This design was run with modified .lib files in place of the original ASAP7 PDK's. Gate delays, capacitances and power were changed (see the excerpt below), so these are not the results of the original ASAP7. The PDK's .lef, .gds and wire RC files are unchanged.

$ cat config.mk
export PLATFORM = asap7
export DESIGN_NAME = fsk_tx_framer
export DESIGN_NICKNAME = d
export VERILOG_FILES = /design/src/rtl/fsk_tx_framer.sv
export SDC_FILE = /design/constraint.sdc
export NUM_CORES = 1
export LEC_CHECK = 0
export BUFFER_PORTS_ARGS = -buffer_cell BUFx2_ASAP7_75t_R
export CAP_MARGIN = 10
export CORE_MARGIN = 2
export CORE_UTILIZATION = 40
export CORNER = TC
export CTS_BUF_LIST = BUFx4_ASAP7_75t_R
export CTS_CLUSTER_SIZE = 20
export DETAILED_ROUTE_END_ITERATION = 6
export HOLD_SLACK_MARGIN = 3.0
export SYNTH_ARGS = -nofsm -noshare
export SYNTH_HDL_FRONTEND = slang
export SYNTH_SLANG_ARGS = --single-unit
export TC_NLDM_LIB_FILES = /design/modified/asap7sc7p5t_AO_RVT_TT_nldm_211120.lib /design/modified/asap7sc7p5t_INVBUF_RVT_TT_nldm_220122.lib /design/modified/asap7sc7p5t_OA_RVT_TT_nldm_211120.lib /design/modified/asap7sc7p5t_SIMPLE_RVT_TT_nldm_211120.lib /design/modified/asap7sc7p5t_SEQ_RVT_TT_nldm_220123.lib
$ cat constraint.sdc
# times in ps, capacitances in fF
create_clock -name clk -period 217 [get_ports clk]
set_input_delay 10.85 -clock clk [delete_from_list [all_inputs] [get_ports clk]]
set_output_delay 10.85 -clock clk [all_outputs]
set_load 5 [all_outputs]
$ cat src/rtl/fsk_tx_framer.sv
// fsk_tx_framer: preamble / sync / payload / guard sequencer that
// feeds the FSK modulator one symbol per BIT_CYCLES clocks.
module fsk_tx_framer #(
  parameter int         BIT_CYCLES    = 32,
  parameter int         PREAMBLE_BITS = 8,
  parameter logic [7:0] SYNC_WORD     = 8'hD3,
  parameter int         GUARD_BITS    = 4
) (
  input  logic       clk,
  input  logic       rst_n,
  input  logic [7:0] s_data,
  input  logic       s_last,
  input  logic       s_valid,
  output logic       s_ready,
  output logic       mod_bit,
  output logic       mod_en,
  output logic       busy,
  output logic       frame_done,
  output logic       err_underrun
);

  localparam int CW = $clog2(BIT_CYCLES);
  localparam int MB = (PREAMBLE_BITS > GUARD_BITS)
                    ? PREAMBLE_BITS : GUARD_BITS;
  localparam int MX = (MB > 8) ? MB : 8;
  localparam int BW = $clog2(MX);

  typedef enum logic [2:0] {
    IDLE, PREAMBLE, SYNC, DATA, GUARD
  } state_t;

  state_t        state, state_d;
  logic [CW-1:0] cyc, cyc_d;
  logic [BW-1:0] bcnt, bcnt_d, last_idx;
  logic [7:0]    shreg, shreg_d;
  logic [7:0]    buf_data, buf_data_d;
  logic          buf_last, buf_last_d;
  logic          buf_full, buf_full_d;
  logic          cur_last, cur_last_d;
  logic          mod_bit_d, mod_en_d;
  logic          done_d, err_d;
  logic          bnd, bit_end, load, accept;

  assign busy    = (state != IDLE);
  assign accept  = s_valid & s_ready;
  assign bnd     = (cyc == CW'(BIT_CYCLES - 1));
  assign bit_end = bnd && (bcnt == last_idx);

  always_comb begin
    last_idx = BW'(7);
    unique case (state)
      PREAMBLE: last_idx = BW'(PREAMBLE_BITS - 1);
      GUARD:    last_idx = BW'(GUARD_BITS - 1);
      default:  last_idx = BW'(7);
    endcase
  end

  always_comb begin
    state_d    = state;
    cyc_d      = cyc;
    bcnt_d     = bcnt;
    shreg_d    = shreg;
    cur_last_d = cur_last;
    buf_data_d = buf_data;
    buf_last_d = buf_last;
    buf_full_d = buf_full;
    mod_bit_d  = mod_bit;
    mod_en_d   = mod_en;
    done_d     = 1'b0;
    err_d      = 1'b0;
    load       = 1'b0;

    if (state != IDLE) begin
      cyc_d = bnd ? '0 : cyc + CW'(1);
      if (bnd)
        bcnt_d = bit_end ? '0 : bcnt + BW'(1);
    end

    // shreg holds the sync word (MSB out) or payload (LSB out)
    unique case (state)
      IDLE: begin
        if (buf_full) begin
          state_d   = PREAMBLE;
          cyc_d     = '0;
          bcnt_d    = '0;
          mod_bit_d = 1'b1;
          mod_en_d  = 1'b1;
        end
      end
      PREAMBLE: begin
        if (bnd) begin
          if (bit_end) begin
            state_d   = SYNC;
            shreg_d   = SYNC_WORD;
            mod_bit_d = SYNC_WORD[7];
          end else begin
            mod_bit_d = !mod_bit;
          end
        end
      end
      SYNC: begin
        if (bnd) begin
          if (bit_end) begin
            state_d = DATA;
            load    = 1'b1;
          end else begin
            shreg_d   = shreg << 1;
            mod_bit_d = shreg[6];
          end
        end
      end
      DATA: begin
        if (bnd) begin
          if (!bit_end) begin
            shreg_d   = shreg >> 1;
            mod_bit_d = shreg[1];
          end else if (cur_last) begin
            state_d   = GUARD;
            mod_bit_d = 1'b0;
            mod_en_d  = 1'b0;
          end else if (buf_full) begin
            load = 1'b1;
          end else begin
            state_d   = GUARD;
            mod_bit_d = 1'b0;
            mod_en_d  = 1'b0;
            err_d     = 1'b1;
          end
        end
      end
      GUARD: begin
        if (bit_end) begin
          state_d = IDLE;
          done_d  = 1'b1;
        end
      end
      default: state_d = IDLE;
    endcase

    if (accept) begin
      buf_data_d = s_data;
      buf_last_d = s_last;
      buf_full_d = 1'b1;
    end
    if (load) begin
      shreg_d    = buf_data;
      cur_last_d = buf_last;
      mod_bit_d  = buf_data[0];
      buf_full_d = 1'b0;
    end
  end

  always_ff @(posedge clk or negedge rst_n) begin
    if (!rst_n) begin
      state        <= IDLE;
      cyc          <= '0;
      bcnt         <= '0;
      shreg        <= '0;
      cur_last     <= 1'b0;
      buf_data     <= '0;
      buf_last     <= 1'b0;
      buf_full     <= 1'b0;
      s_ready      <= 1'b0;
      mod_bit      <= 1'b0;
      mod_en       <= 1'b0;
      frame_done   <= 1'b0;
      err_underrun <= 1'b0;
    end else begin
      state        <= state_d;
      cyc          <= cyc_d;
      bcnt         <= bcnt_d;
      shreg        <= shreg_d;
      cur_last     <= cur_last_d;
      buf_data     <= buf_data_d;
      buf_last     <= buf_last_d;
      buf_full     <= buf_full_d;
      s_ready      <= !buf_full_d;
      mod_bit      <= mod_bit_d;
      mod_en       <= mod_en_d;
      frame_done   <= done_d;
      err_underrun <= err_d;
    end
  end

endmodule

$ cat asap7_excerpts/config.mk
# Excerpt of asap7/config.mk
# A value set with ?= is a default, which the design's own settings replace.
export DONT_USE_CELLS          = *x1p*_ASAP7* *xp*_ASAP7*
export DONT_USE_CELLS          += SDF* ICG*
export IO_PLACER_H             ?= M4
export IO_PLACER_V             ?= M5
export MIN_ROUTING_LAYER       ?= M2
export MIN_CLK_ROUTING_LAYER   ?= M4
export MAX_ROUTING_LAYER       ?= M7
$ cat asap7_excerpts/tech.lef
# Excerpt of asap7/lef/asap7_tech_1x_201209.lef
LAYER M2
  TYPE ROUTING ;
  DIRECTION HORIZONTAL ;
  WIDTH 0.018 ;
  PITCH 0.045 0.036 ;
END M2
LAYER M3
  TYPE ROUTING ;
  DIRECTION VERTICAL ;
  PITCH 0.036 ;
  WIDTH 0.018 ;
END M3
LAYER M4
  TYPE ROUTING ;
  DIRECTION HORIZONTAL ;
  PITCH 0.048 ;
  WIDTH 0.024 ;
END M4
LAYER M5
  TYPE ROUTING ;
  DIRECTION VERTICAL ;
  PITCH 0.048 ;
  WIDTH 0.024 ;
END M5
LAYER M6
  TYPE ROUTING ;
  DIRECTION HORIZONTAL ;
  PITCH 0.064 ;
  WIDTH 0.032 ;
END M6
LAYER M7
  TYPE ROUTING ;
  DIRECTION VERTICAL ;
  PITCH 0.064 ;
  WIDTH 0.032 ;
  TYPE ROUTING ;
  DIRECTION VERTICAL ;
END M7
# Excerpt of asap7/lef/asap7sc7p5t_28_R_1x_220121a.lef
SITE asap7sc7p5t
  CLASS CORE ;
  SIZE 0.054 BY 0.270 ;
END asap7sc7p5t
$ cat asap7_excerpts/setRC.tcl
# Excerpt of asap7/setRC.tcl
# kohm/um and fF/um, for estimates until the routed wires are extracted.
set_layer_rc -layer M2 -resistance 4.62311E-02 -capacitance 1.84542E-01
set_layer_rc -layer M3 -resistance 3.63251E-02 -capacitance 1.53955E-01
set_layer_rc -layer M4 -resistance 2.03083E-02 -capacitance 1.89434E-01
set_layer_rc -layer M5 -resistance 1.93005E-02 -capacitance 1.71593E-01
set_layer_rc -layer M6 -resistance 1.18619E-02 -capacitance 1.76146E-01
set_layer_rc -layer M7 -resistance 1.25311E-02 -capacitance 1.47030E-01
set_wire_rc -signal -resistance 3.23151E-02 -capacitance 1.73323E-01
set_wire_rc -clock -resistance 5.13971E-02 -capacitance 1.44549E-01
$ cat asap7_excerpts/modified/cells.lib
/* Modified .lib (not the original ASAP7 values) */
/* An excerpt, not the whole library; the values are the modified ones that the flow read. It holds,
   for a selection of cell families, the type with the most instances after synthesis of run 1. Some
   cells of the worst setup path after synthesis of run 1 are included. Delay tables are given for
   some arcs of that path, cut to the rows and columns near its slews and loads. Further tables are
   examples, with their first few index points only. Units and nominal conditions, the same in each
   file, are given once. Other cells, attributes and tables are omitted. */
/* /design/modified/asap7sc7p5t_AO_RVT_TT_nldm_211120.lib (modified) */
library (asap7sc7p5t_AO_RVT_TT_nldm_211120) {
  delay_model : table_lookup;
  capacitive_load_unit (1,ff);
  leakage_power_unit : "1pW";
  time_unit : "1ps";
  voltage_unit : "1V";
  input_threshold_pct_fall : 50;
  input_threshold_pct_rise : 50;
  nom_voltage : 0.7;
  output_threshold_pct_fall : 50;
  output_threshold_pct_rise : 50;
  slew_lower_threshold_pct_fall : 10;
  slew_lower_threshold_pct_rise : 10;
  slew_upper_threshold_pct_fall : 90;
  slew_upper_threshold_pct_rise : 90;
  lu_table_template (delay_template_7x7_x1) {
    variable_1 : input_net_transition;
    variable_2 : total_output_net_capacitance;
  }
  power_lut_template (power_template_7x7_x1) {
    variable_1 : input_transition_time;
    variable_2 : total_output_net_capacitance;
  }
  cell (AO21x1_ASAP7_75t_R) {
    area : 0.08748;
    leakage_power () {
      value : 106.773;
    }
    pin (Y) {
      direction : output;
      function : "(A1 * A2) + (B)";
      max_capacitance : 46.08;
      timing () {
        related_pin : "A1";
        timing_sense : positive_unate;
        timing_type : combinational;
        cell_rise (delay_template_7x7_x1) {
          index_1 ("5, 10, 20");
          index_2 ("0.72, 1.44, 2.88");
          values ( \
            "11.1068, 13.2868, 17.248", \
            "11.8448, 14.0237, 17.9814", \
            "13.2005, 15.3817, 19.3474" \
          );
        }
      }
      internal_power () {
        related_pin : "B";
        when : "(!A1 * !A2)";
        rise_power (power_template_7x7_x1) {
          index_1 ("5, 10");
          index_2 ("0.72, 1.44");
          values ( \
            "0.0707504, 0.0735882", \
            "0.0678384, 0.0705159" \
          );
        }
      }
    }
    pin (A1) {
      direction : input;
      capacitance : 0.478181;
    }
    pin (A2) {
      direction : input;
      capacitance : 0.490217;
    }
    pin (B) {
      direction : input;
      capacitance : 0.490834;
    }
  }
}
/* /design/modified/asap7sc7p5t_INVBUF_RVT_TT_nldm_220122.lib (modified) */
library (asap7sc7p5t_INVBUF_RVT_TT_nldm_211120) {
  lu_table_template (delay_template_7x7_x1) {
    variable_1 : input_net_transition;
    variable_2 : total_output_net_capacitance;
  }
  cell (BUFx2_ASAP7_75t_R) {
    area : 0.0729;
    leakage_power () {
      value : 105.048;
    }
    pin (Y) {
      direction : output;
      function : "A";
      max_capacitance : 92.16;
    }
    pin (A) {
      direction : input;
      capacitance : 0.518251;
    }
  }
  cell (BUFx6f_ASAP7_75t_R) {
    area : 0.1458;
    pin (Y) {
      direction : output;
      function : "A";
      max_capacitance : 184.32;
      timing () {
        related_pin : "A";
        timing_sense : positive_unate;
        timing_type : combinational;
        cell_fall (delay_template_7x7_x1) {
          index_1 ("20, 40");
          index_2 ("2.88, 5.76");
          values ( \
            "13.8193, 15.2613", \
            "17.7279, 19.2415" \
          );
        }
      }
    }
    pin (A) {
      direction : input;
      capacitance : 1.16678;
    }
  }
  cell (INVx1_ASAP7_75t_R) {
    area : 0.04374;
    leakage_power () {
      value : 39.9039;
    }
    pin (Y) {
      direction : output;
      function : "!A";
      max_capacitance : 46.08;
      timing () {
        related_pin : "A";
        timing_sense : negative_unate;
        timing_type : combinational;
        cell_rise (delay_template_7x7_x1) {
          index_1 ("5, 10");
          index_2 ("0.72, 1.44");
          values ( \
            "3.868, 5.5111", \
            "4.87164, 6.5049" \
          );
        }
      }
    }
    pin (A) {
      direction : input;
      capacitance : 0.533138;
    }
  }
}
/* /design/modified/asap7sc7p5t_OA_RVT_TT_nldm_211120.lib (modified) */
library (asap7sc7p5t_OA_RVT_TT_nldm_211120) {
  lu_table_template (delay_template_7x7_x1) {
    variable_1 : input_net_transition;
    variable_2 : total_output_net_capacitance;
  }
  cell (OA21x2_ASAP7_75t_R) {
    area : 0.10206;
    leakage_power () {
      value : 119.141;
    }
    pin (Y) {
      direction : output;
      function : "(A1 * B) + (A2 * B)";
      max_capacitance : 92.16;
    }
    pin (A1) {
      direction : input;
      capacitance : 0.499216;
    }
    pin (A2) {
      direction : input;
      capacitance : 0.526402;
    }
    pin (B) {
      direction : input;
      capacitance : 0.515389;
    }
  }
  cell (OA31x2_ASAP7_75t_R) {
    area : 0.2187;
    pin (Y) {
      direction : output;
      function : "(A1 * B1) + (A2 * B1) + (A3 * B1)";
      max_capacitance : 92.16;
      timing () {
        related_pin : "A3";
        timing_sense : positive_unate;
        timing_type : combinational;
        cell_rise (delay_template_7x7_x1) {
          index_1 ("5, 10");
          index_2 ("1.44, 2.88, 5.76");
          values ( \
            "24.8091, 28.6585, 35.2291", \
            "26.1538, 30.0358, 36.5817" \
          );
        }
      }
    }
    pin (A1) {
      direction : input;
      capacitance : 0.79358;
    }
    pin (A2) {
      direction : input;
      capacitance : 0.797685;
    }
    pin (A3) {
      direction : input;
      capacitance : 0.957276;
    }
    pin (B1) {
      direction : input;
      capacitance : 0.45162;
    }
  }
}
/* /design/modified/asap7sc7p5t_SIMPLE_RVT_TT_nldm_211120.lib (modified) */
library (asap7sc7p5t_SIMPLE_RVT_TT_nldm_211120) {
  lu_table_template (delay_template_7x7_x1) {
    variable_1 : input_net_transition;
    variable_2 : total_output_net_capacitance;
  }
  power_lut_template (power_template_7x7_x1) {
    variable_1 : input_transition_time;
    variable_2 : total_output_net_capacitance;
  }
  cell (AND2x2_ASAP7_75t_R) {
    area : 0.08748;
    leakage_power () {
      value : 128.816;
    }
    pin (Y) {
      direction : output;
      function : "(A * B)";
      max_capacitance : 92.16;
      timing () {
        related_pin : "A";
        timing_sense : positive_unate;
        timing_type : combinational;
        cell_rise (delay_template_7x7_x1) {
          index_1 ("5, 10, 20");
          index_2 ("1.44, 2.88");
          values ( \
            "15.8935, 18.8242", \
            "16.8842, 19.8061", \
            "18.7724, 21.6893" \
          );
        }
      }
    }
    pin (A) {
      direction : input;
      capacitance : 0.507492;
    }
    pin (B) {
      direction : input;
      capacitance : 0.552638;
    }
  }
  cell (NAND2x1_ASAP7_75t_R) {
    area : 0.08748;
    leakage_power () {
      value : 90.3231;
    }
    pin (Y) {
      direction : output;
      function : "(!A) + (!B)";
      max_capacitance : 46.08;
      timing () {
        related_pin : "A";
        timing_sense : negative_unate;
        timing_type : combinational;
        cell_rise (delay_template_7x7_x1) {
          index_1 ("5, 10");
          index_2 ("0.72, 1.44");
          values ( \
            "9.54693, 12.274", \
            "11.1251, 13.9417" \
          );
        }
      }
      internal_power () {
        related_pin : "B";
        rise_power (power_template_7x7_x1) {
          index_1 ("5, 10, 20");
          index_2 ("0.72, 1.44, 2.88");
          values ( \
            "0.12991, 0.135077, 0.139263", \
            "0.124799, 0.128848, 0.133531", \
            "0.119743, 0.122824, 0.12749" \
          );
        }
      }
    }
    pin (A) {
      direction : input;
      capacitance : 0.732735;
    }
    pin (B) {
      direction : input;
      capacitance : 0.732845;
    }
  }
  cell (NOR2x1_ASAP7_75t_R) {
    area : 0.08748;
    leakage_power () {
      value : 47.5964;
    }
    pin (Y) {
      direction : output;
      function : "(!A * !B)";
      max_capacitance : 46.08;
      timing () {
        related_pin : "B";
        timing_sense : negative_unate;
        timing_type : combinational;
        cell_rise (delay_template_7x7_x1) {
          index_1 ("10, 20, 40");
          index_2 ("0.72, 1.44, 2.88");
          values ( \
            "5.82807, 7.63764, 11.0234", \
            "7.36674, 9.49512, 12.9738", \
            "9.40536, 12.2483, 16.7164" \
          );
        }
      }
    }
    pin (A) {
      direction : input;
      capacitance : 1.07146;
    }
    pin (B) {
      direction : input;
      capacitance : 1.08838;
    }
  }
  cell (OR4x1_ASAP7_75t_R) {
    area : 0.10206;
    leakage_power () {
      value : 51.5196;
    }
    pin (Y) {
      direction : output;
      function : "(A) + (B) + (C) + (D)";
      max_capacitance : 46.08;
    }
    pin (A) {
      direction : input;
      capacitance : 0.459055;
    }
    pin (B) {
      direction : input;
      capacitance : 0.424928;
    }
    pin (C) {
      direction : input;
      capacitance : 0.421788;
    }
    pin (D) {
      direction : input;
      capacitance : 0.436769;
    }
  }
  cell (OR5x1_ASAP7_75t_R) {
    area : 0.11664;
    pin (Y) {
      direction : output;
      function : "(A) + (B) + (C) + (D) + (E)";
      max_capacitance : 46.08;
      timing () {
        related_pin : "D";
        timing_sense : positive_unate;
        timing_type : combinational;
        cell_fall (delay_template_7x7_x1) {
          index_1 ("5, 10, 20, 40");
          index_2 ("0.72, 1.44, 2.88");
          values ( \
            "42.4563, 46.7509, 53.6706", \
            "43.5346, 47.8511, 54.7423", \
            "45.4545, 49.754, 56.6689", \
            "48.8263, 53.1383, 60.033" \
          );
        }
      }
    }
    pin (A) {
      direction : input;
      capacitance : 0.397829;
    }
    pin (B) {
      direction : input;
      capacitance : 0.361644;
    }
    pin (C) {
      direction : input;
      capacitance : 0.360365;
    }
    pin (D) {
      direction : input;
      capacitance : 0.36085;
    }
    pin (E) {
      direction : input;
      capacitance : 0.389577;
    }
  }
  cell (TIEHIx1_ASAP7_75t_R) {
    area : 0.04374;
    leakage_power () {
      value : 0.508563;
    }
    pin (H) {
      direction : output;
      function : "1";
    }
  }
  cell (XNOR2x2_ASAP7_75t_R) {
    area : 0.16038;
    leakage_power () {
      value : 229.441;
    }
    pin (Y) {
      direction : output;
      function : "(A * B) + (!A * !B)";
      max_capacitance : 92.16;
      timing () {
        related_pin : "A";
        timing_sense : positive_unate;
        timing_type : combinational;
        when : "B";
        cell_rise (delay_template_7x7_x1) {
          index_1 ("5, 10, 20");
          index_2 ("1.44, 2.88, 5.76");
          values ( \
            "17.6518, 20.6308, 25.7467", \
            "18.5825, 21.5612, 26.6781", \
            "20.3947, 23.3635, 28.4613" \
          );
        }
      }
    }
    pin (A) {
      direction : input;
      capacitance : 1.02129;
    }
    pin (B) {
      direction : input;
      capacitance : 0.987365;
    }
  }
}
/* /design/modified/asap7sc7p5t_SEQ_RVT_TT_nldm_220123.lib (modified) */
library (asap7sc7p5t_SEQ_RVT_TT_nldm_220123) {
  lu_table_template (delay_template_7x7) {
    variable_1 : input_net_transition;
    variable_2 : total_output_net_capacitance;
  }
  power_lut_template (passive_power_template_7x1) {
    variable_1 : input_transition_time;
  }
  cell (DFFASRHQNx1_ASAP7_75t_R) {
    area : 0.37908;
    leakage_power () {
      value : 193.332;
    }
    pin (QN) {
      direction : output;
      function : "IQN";
      max_capacitance : 46.08;
      timing () {
        related_pin : "CLK";
        timing_sense : non_unate;
        timing_type : rising_edge;
        cell_fall (delay_template_7x7) {
          index_1 ("5, 10, 20");
          index_2 ("0.72, 1.44, 2.88");
          values ( \
            "41.853, 46.5064, 53.7729", \
            "43.2222, 47.8863, 55.1563", \
            "45.9082, 50.5735, 57.845" \
          );
        }
      }
    }
    pin (CLK) {
      direction : input;
      capacitance : 0.50456;
      internal_power () {
        when : "(!D * !RESETN * !SETN * !QN)";
        rise_power (passive_power_template_7x1) {
          index_1 ("5, 10, 20");
          values ( \
            "0.232302, 0.229774, 0.225528" \
          );
        }
      }
    }
    pin (D) {
      direction : input;
      capacitance : 0.61223;
    }
    pin (RESETN) {
      direction : input;
      capacitance : 0.806371;
    }
    pin (SETN) {
      direction : input;
      capacitance : 1.1766;
    }
    ff (IQN,IQNN) {
      clear : "!SETN";
      clocked_on : "CLK";
      next_state : "!D";
      preset : "!RESETN";
    }
  }
}
The following results are with the modified .lib, not the original.
# ---- Cells and area after synthesis of run 1, for the excerpt's cell types
# lib_cell n area_um2
set synth_cell_usage {}
lappend synth_cell_usage {DFFASRHQNx1 35 13.268}
lappend synth_cell_usage {AO21x1 28 2.449}
lappend synth_cell_usage {NAND2x1 23 2.012}
lappend synth_cell_usage {INVx1 19 0.831}
lappend synth_cell_usage {OA21x2 17 1.735}
lappend synth_cell_usage {NOR2x1 12 1.050}
lappend synth_cell_usage {OR4x1 9 0.919}
lappend synth_cell_usage {AND2x2 9 0.787}
lappend synth_cell_usage {BUFx2 9 0.656}
lappend synth_cell_usage {OA31x2 3 0.656}
lappend synth_cell_usage {XNOR2x2 2 0.321}
lappend synth_cell_usage {OR5x1 2 0.233}
lappend synth_cell_usage {BUFx6f 1 0.146}
lappend synth_cell_usage {TIEHIx1 1 0.044}
lappend synth_cell_usage {{other types (13)} 47 4.913}
lappend synth_cell_usage {{all cells} 217 30.020}

# ---- Slew, load and delay along the worst setup path after synthesis of run 1
# No wires, ideal clock.
dict set report synth_path_start {
  path_type {register -> register}
  launch_clock_arrival_ps 0.0
}
# lib_cell arc edge_in_out input_transition_ps fanout output_load_fF arc_delay_ps
set synth_arcs {}
lappend synth_arcs {DFFASRHQNx1 {CLK -> QN} {rise -> fall} 0.0 1 1.17 43.4}
lappend synth_arcs {BUFx6f {A -> Y} {fall -> fall} 20.2 8 5.07 15.0}
lappend synth_arcs {OR5x1 {D -> Y} {fall -> fall} 6.9 1 0.61 42.2}
lappend synth_arcs {BUFx3 {A -> Y} {fall -> fall} 14.6 8 5.29 16.5}
lappend synth_arcs {OR2x2 {A -> Y} {fall -> fall} 10.7 3 1.37 23.5}
lappend synth_arcs {OR5x1 {D -> Y} {fall -> fall} 10.4 1 0.61 43.0}
lappend synth_arcs {BUFx3 {A -> Y} {fall -> fall} 14.6 9 7.11 17.9}
lappend synth_arcs {NOR2x1 {B -> Y} {fall -> rise} 13.3 1 0.96 7.0}
lappend synth_arcs {OA31x2 {A3 -> Y} {rise -> rise} 9.2 1 0.61 23.7}
dict set report synth_path_end {
  arrival_time_ps 232.0
  required_time_ps 201.8
  path_slack_ps -30.3
}

The following results are with the modified .lib, not the original.
==> reports/metrics.yaml, run 1 <==
placed_design:
  gp_congestion: 0.563
  placed_cells: 341
  io_buffers: 17
  dpl.hpwl_um: 445
layout:
  n_fill_cell: 402
  n_antenna_cell: 0
  layout-drive-gt1-share: 0.356
  final_net_count: 323
  instances_no_fill: 374
  multiInputGateArea_sq_um: 15.1
  final_cell_mix: "BUFx2, DFFASRHQNx1, TIEHIx1"
  layout_commonest_cell: "BUFx2"
  area_growth_pct: 28.5
  register_area_sq_um: 13.3
clock_network:
  clk_pin_slew_worst_paths_ps: 19
  cts-htree-levels: 2
  clockBufferDepth: 2
  cts_tree: "built"
  numClockSinks: 35
  clockRootBuffer: "BUFx4"
  numCtsBuffers: 5
  clk-insertion-delay-late_ps: 38
drt:
  wl_m4_um: 54
  via_count: 2317
  drtAntennaViolNets: 0
  drt_iter0_markers: 113
  m3_length_um: 302
  firstDrtPassIters: 3
  post-route-drc-count: 0
  post_drt_wl_per_cell_um: 1.68
  viasPerCell: 6.20
  m2Wirelength_um: 259
  wirelength_um: 629
logic_synthesis:
  synth_top_area_frac: 0.442
  yosysSeqAreaShare: 0.442
  syn-cell-area_sq_um: 30.0
  yosysTopAreaCell: "DFFASRHQNx1"
  synth.ff_latch_count: 35
  synthArstFlopShare: 1.00
  synth_ff_type: "DFFASRHQNx1"
  synthCells: 217
  yosys_warnings: 1
  synth.area.top_cells: "DFFASRHQNx1, AO21x1, NAND2x1, OA21x2, NOR2x1"
  yosysUniqueCellTypes: 27
  syn_area_per_cell_sq_um: 0.138
pwr:
  irDropWorstVdd_mv: 3.18
  leakage_nw: 23.5
  total_power_uw: 473
  p_per_area_nw_per_um2: 12300
worst_setup_path:
  rrSetupSlack_ps: -5
  worstPathRequired_ps: 239
  worst_r2r_endpoint: "shreg[5]"
  worst_setup_path_start_kind: "flop"
  cp_num_buf_inv: 1
  critPathSlowestCell: "OR5x1"
  rr_startpoint: "cyc[4]"
  critPathMaxStageDelay_ps: 48
  cp-end-kind: "flop"
  path_common_cell: "OR5x1"
  critical_path_peak_fanout: 9
  path_depth: 6
  critical_path.top_delay_family: "simple AND/OR/NAND/NOR gates"
  r2r_cells: 6
  worstPathArrival_ps: 244
  critPathKind: "flop to flop"
  path_cells: "OR5x1, OR2x2, OR5x1, BUFx6f, NOR2x1, OA31x2"
status:
  violations: "negative setup slack"
  status: "finished with violations"
min_path:
  min_to: "buf_last"
  hold_path_depth: 4
  hp-class: "input pin to flop"
  min_from: "s_last"
sta:
  grt_setup_unrepaired: "true"
  finalSetupViolations: 5
  fin_crit_ps: 222
  fmax_mhz: 4510
  fin_ws_ps: -4.65
  hold_ws_ps: 3.61
  tns_ps: -16.7
  skew_ps: 3.85
  finalMaxSlewViolations: 0
  worst_pin_slew_ps: 97.0
  relSlewSlack: 0.697
  timing.final.crit_share: 1.02
  final-hold-violation-count: 0
run:
  maxCapViolations: 0
global_routing:
  gr-total-overflow: 0
  grt_usage: 0.0475
  grt_pass1_wl_um: 1020
  grt_max_degree: 31
  grt_pass1_vias: 2087
floorplanning:
  io_pins: 18
  start_util: 0.418
  rows: 31
  die_width_um: 12.7
  core_area_sq_um: 71.9
  die-area_sq_um: 160
  dieHeight_um: 12.7
area by class of cell:
class | count | share of cell area
clock buffer | 5 | 0.0132
clock inverter | 3 | 0.00869
inverter | 19 | 0.0215
multi-input combinational | 150 | 0.391
sequential | 35 | 0.344
tap | 62 | 0.0469
tie | 35 | 0.0397
timing repair buffer | 65 | 0.135
timing repair:
action,4_1_cts,5_1_grt
endpoints found under the hold margin,43,0
pin swaps,3,0
endpoints found under the setup margin,8,11
gates cloned,0,0
setup buffers,1,1
hold buffers,23,0
resized for setup,1,0
where the power goes:
group	leakage [nW]	total (mW)	switching [mW]	internal, mW
Sequential	3.80	0.197	0.0210	0.176
Clock	0.799	0.111	0.0799	0.0312
Combinational	18.9	0.165	0.0940	0.0707
Total	23.5	0.473	0.195	0.278
worst reg2reg max path, stage delays in order, from the launching register on:
cell and delay, ps:
DFFASRHQNx1 48, OR5x1 48, OR2x2 25, OR5x1 39, BUFx6f 16, NOR2x1 8, OA31x2 25
synthesized netlist by cell type (all sizes together), types with 2 or more instances:
| library cell | instances |
|---|---|
| AO21 | 28 |
| OR5 | 2 |
| AND3 | 7 |
| BUF | 12 |
| AND4 | 4 |
| AO221 | 2 |
| OR4 | 9 |
| OR3 | 9 |
| NOR2 | 12 |
| AND5 | 2 |
| INV | 19 |
| DFFASRHQN | 35 |
| OA21 | 17 |
| OR2 | 5 |
| AND2 | 9 |
| OAI21 | 8 |
| XNOR2 | 2 |
| OA31 | 3 |
| NAND2 | 23 |
| AOI21 | 4 |
per-stage QoR:
step	setup slack [ps]	instance area, sq um	util
floorplan	-22.4	31.5	-
global placement	-5.80	35.7	0.497
detailed placement	-7.90	35.7	0.497
CTS	-5.00	38.5	0.536
global route	-11.0	38.6	0.537
finish	-4.65	38.6	0.537
logic make-up (layout without fill, tap and decap cells):
| kind of cell | after synthesis | count (layout) | share of synthesized area |
|---|---|---|---|
| and+or+nand+nor | 82 | 82 | 0.249 |
| AOI/OAI and AO/OA | 66 | 66 | 0.237 |
| DFF | 35 | 35 | 0.442 |
| buffers and inverters | 31 | 92 | 0.0602 |
| xor gates and xnor gates | 2 | 2 | 0.0107 |
| other | 1 | 35 | 0.00146 |
sequential cells by signal, summed over array words and instances, names as in the netlist:
register,flops
mod_en,1
shreg,8
buf_last,1
state,3
err_underrun,1
buf_full,1
s_ready,1
cur_last,1
buf_data,8
frame_done,1
cyc,5
bcnt,3
mod_bit,1
worst max path at each step:
stage                     startpoint       end  slack [ps]
final                         cyc[4]  shreg[5]          -5
after global routing          cyc[2]  shreg[5]         -11
after global placement        cyc[3]  shreg[4]          -6
after floorplan               cyc[1]  shreg[2]         -22
after detailed placement      cyc[3]  shreg[4]          -8
after CTS                     cyc[4]  shreg[5]          -5
routing by layer:
layer / vias to the layer above / GRT usage / part of all wire
M1: 902 / - / -
M4: 15 / 0.0176 / 0.086
M2: 1291 / 0.110 / 0.41
M7: - / 0 / 0
M5: 0 / 0.0120 / 0.019
M6: 0 / 0 / 0
M3: 109 / 0.0915 / 0.48
(Power assumes the default switching activity.)
==> run 2: changes to the inputs <==
--- a/config.mk
+++ b/config.mk
@@ -13,7 +13,9 @@
 export CTS_BUF_LIST = BUFx4_ASAP7_75t_R
 export CTS_CLUSTER_SIZE = 20
 export DETAILED_ROUTE_END_ITERATION = 6
+export GPL_ROUTABILITY_DRIVEN = 0
 export HOLD_SLACK_MARGIN = 3.0
+export MAX_ROUTING_LAYER = M5
 export SYNTH_ARGS = -nofsm -noshare
 export SYNTH_HDL_FRONTEND = slang
 export SYNTH_SLANG_ARGS = --single-unit
The following results are with the modified .lib, not the original.
==> run 2 against run 1 <==
Effect of this change:
- the flow still finishes with violations (negative setup slack)
- critical path type unchanged
- sequential share of layout area barely moved
- critical path depth did not move
- clock power fell by 13%
- die area did not move
- largest cell class unchanged
- combinational power barely moved
- cell area barely moved
- register-to-register slack barely moved
- critical endpoint unchanged
- via count fell by 2.2%
- highest routed layer unchanged
==> reports/metrics.yaml, run 2 (synthesis gave the netlist of run 1 again) <==
status:
  status: "finished with violations"
  violations: "negative setup slack"
worst_setup_path:
  cp_num_buf_inv: 1
  critPathKind: "flop to flop"
  path_cells: "OR5x1, OR2x2, OR5x1, BUFx6f, NOR2x1, OA31x2"
  rr_startpoint: "cyc[1]"
  critical_path.top_delay_family: "simple AND/OR/NAND/NOR gates"
  worst_r2r_endpoint: "shreg[5]"
  worstPathArrival_ps: 243
  rrSetupSlack_ps: -5
  critPathMaxStageDelay_ps: 48
  cp-end-kind: "flop"
  path_common_cell: "OR5x1"
  worstPathRequired_ps: 238
  critical_path_peak_fanout: 9
  worst_setup_path_start_kind: "flop"
  critPathSlowestCell: "OR5x1"
  r2r_cells: 6
floorplanning:
  io_pins: 18
  dieHeight_um: 12.7
  core_area_sq_um: 71.9
  start_util: 0.418
  die-area_sq_um: 160
  die_width_um: 12.7
  rows: 31
placed_design:
  io_buffers: 17
  placed_cells: 342
  dpl.hpwl_um: 424
  dpl-instance-area_sq_um: 35.8
drt:
  highest_layer: "M5"
  post-route-drc-count: 0
  wl_m4_um: 43
  post_drt_wl_per_cell_um: 1.61
  via_count: 2265
  firstDrtPassIters: 3
  viasPerCell: 6.04
  drt_iter0_markers: 47
  wirelength_um: 604
  m3_length_um: 280
  drtAntennaViolNets: 0
  m2Wirelength_um: 265
pwr:
  total_power_uw: 458
  p_per_area_nw_per_um2: 11900
  leakage_nw: 23.6
  irDropWorstVdd_mv: 2.72
layout:
  n_fill_cell: 411
  instances_no_fill: 375
  n_antenna_cell: 0
  stdcell_area_sq_um: 38.6
  final_net_count: 324
  layout_commonest_cell: "BUFx2"
  reg_top3: "buf_data: 8 flops, shreg: 8 flops, cyc: 5 flops"
  final_cell_mix: "BUFx2, DFFASRHQNx1, TIEHIx1"
  layout-drive-gt1-share: 0.358
  area_growth_pct: 28.5
sta:
  tns_ps: -17.9
  finalSetupViolations: 6
  skew_ps: 2.25
  finalMaxSlewViolations: 0
  final-hold-violation-count: 0
  worst_pin_slew_ps: 109
  timing.final.crit_share: 1.02
  grt_setup_unrepaired: "true"
  fin_crit_ps: 222
  hold_ws_ps: 2.53
  relSlewSlack: 0.660
  fin_ws_ps: -4.93
  fmax_mhz: 4510
clock_network:
  numCtsBuffers: 5
  clockRootBuffer: "BUFx4"
  clk_pin_slew_worst_paths_ps: 15
  numClockSinks: 35
  clockBufferDepth: 2
  clk-insertion-delay-late_ps: 35
  cts_tree: "built"
  cts-htree-levels: 2
global_routing:
  grt_usage: 0.0610
  gr-total-overflow: 0
  grt_pass1_wl_um: 997
  grt_pass1_vias: 2088
  grt_max_degree: 36
run:
  maxCapViolations: 0
min_path:
  hp-class: "input pin to async pin"
[run 2: timing repair]
action	4_1_cts	5_1_grt
endpoints found under the hold margin	43	0
resized for setup	1	0
cloned	0	1
setup endpoints to repair	7	11
pin swaps	2	2
setup buffers	2	1
hold buffers	21	0
[run 2: worst max-delay path by stage]
stage	from	to	depth (start not counted)
5_1_grt	cyc[4]	shreg[2]	6
3_3_place_gp	cyc[3]	shreg[6]	6
6_report	cyc[1]	shreg[5]	6
2_1_floorplan	cyc[1]	shreg[2]	7
3_5_place_dp	cyc[4]	shreg[6]	6
4_1_cts	cyc[1]	shreg[2]	6
[run 2: cell type report]
cell class | instances | area (sq um) | area share
multi-input cells | 150 | 15.1 | 0.391
tie cells | 35 | 1.53 | 0.0397
repair buffers | 66 | 5.32 | 0.138
clock buffers | 6 | 0.612 | 0.0159
flip-flops and latches | 35 | 13.3 | 0.344
inverters | 19 | 0.831 | 0.0216
well taps | 62 | 1.81 | 0.0469
clock inverters | 2 | 0.117 | 0.00302
[run 2: per-layer routing]
metal,track usage,up-vias
M1,-,904
M5,0.0165,0
M6,-,0
M3,0.0878,87
M2,0.110,1261
M4,0.0141,13
M7,-,-
[run 2: per-stage QoR]
step | setup slack, ps | utilization
final | -4.93 | 0.537
after floorplan | -22.4 | -
after global routing | -10.1 | 0.537
after CTS | -4.41 | 0.534
after detailed placement | -5.69 | 0.498
after global placement | -6.27 | 0.498
[run 2: where the power goes]
group	internal (mW)	leakage, nW	switching [mW]
Sequential	0.176	3.80	0.0208
Clock	0.0315	0.631	0.0653
Combinational	0.0704	19.2	0.0934
Total	0.278	23.6	0.180
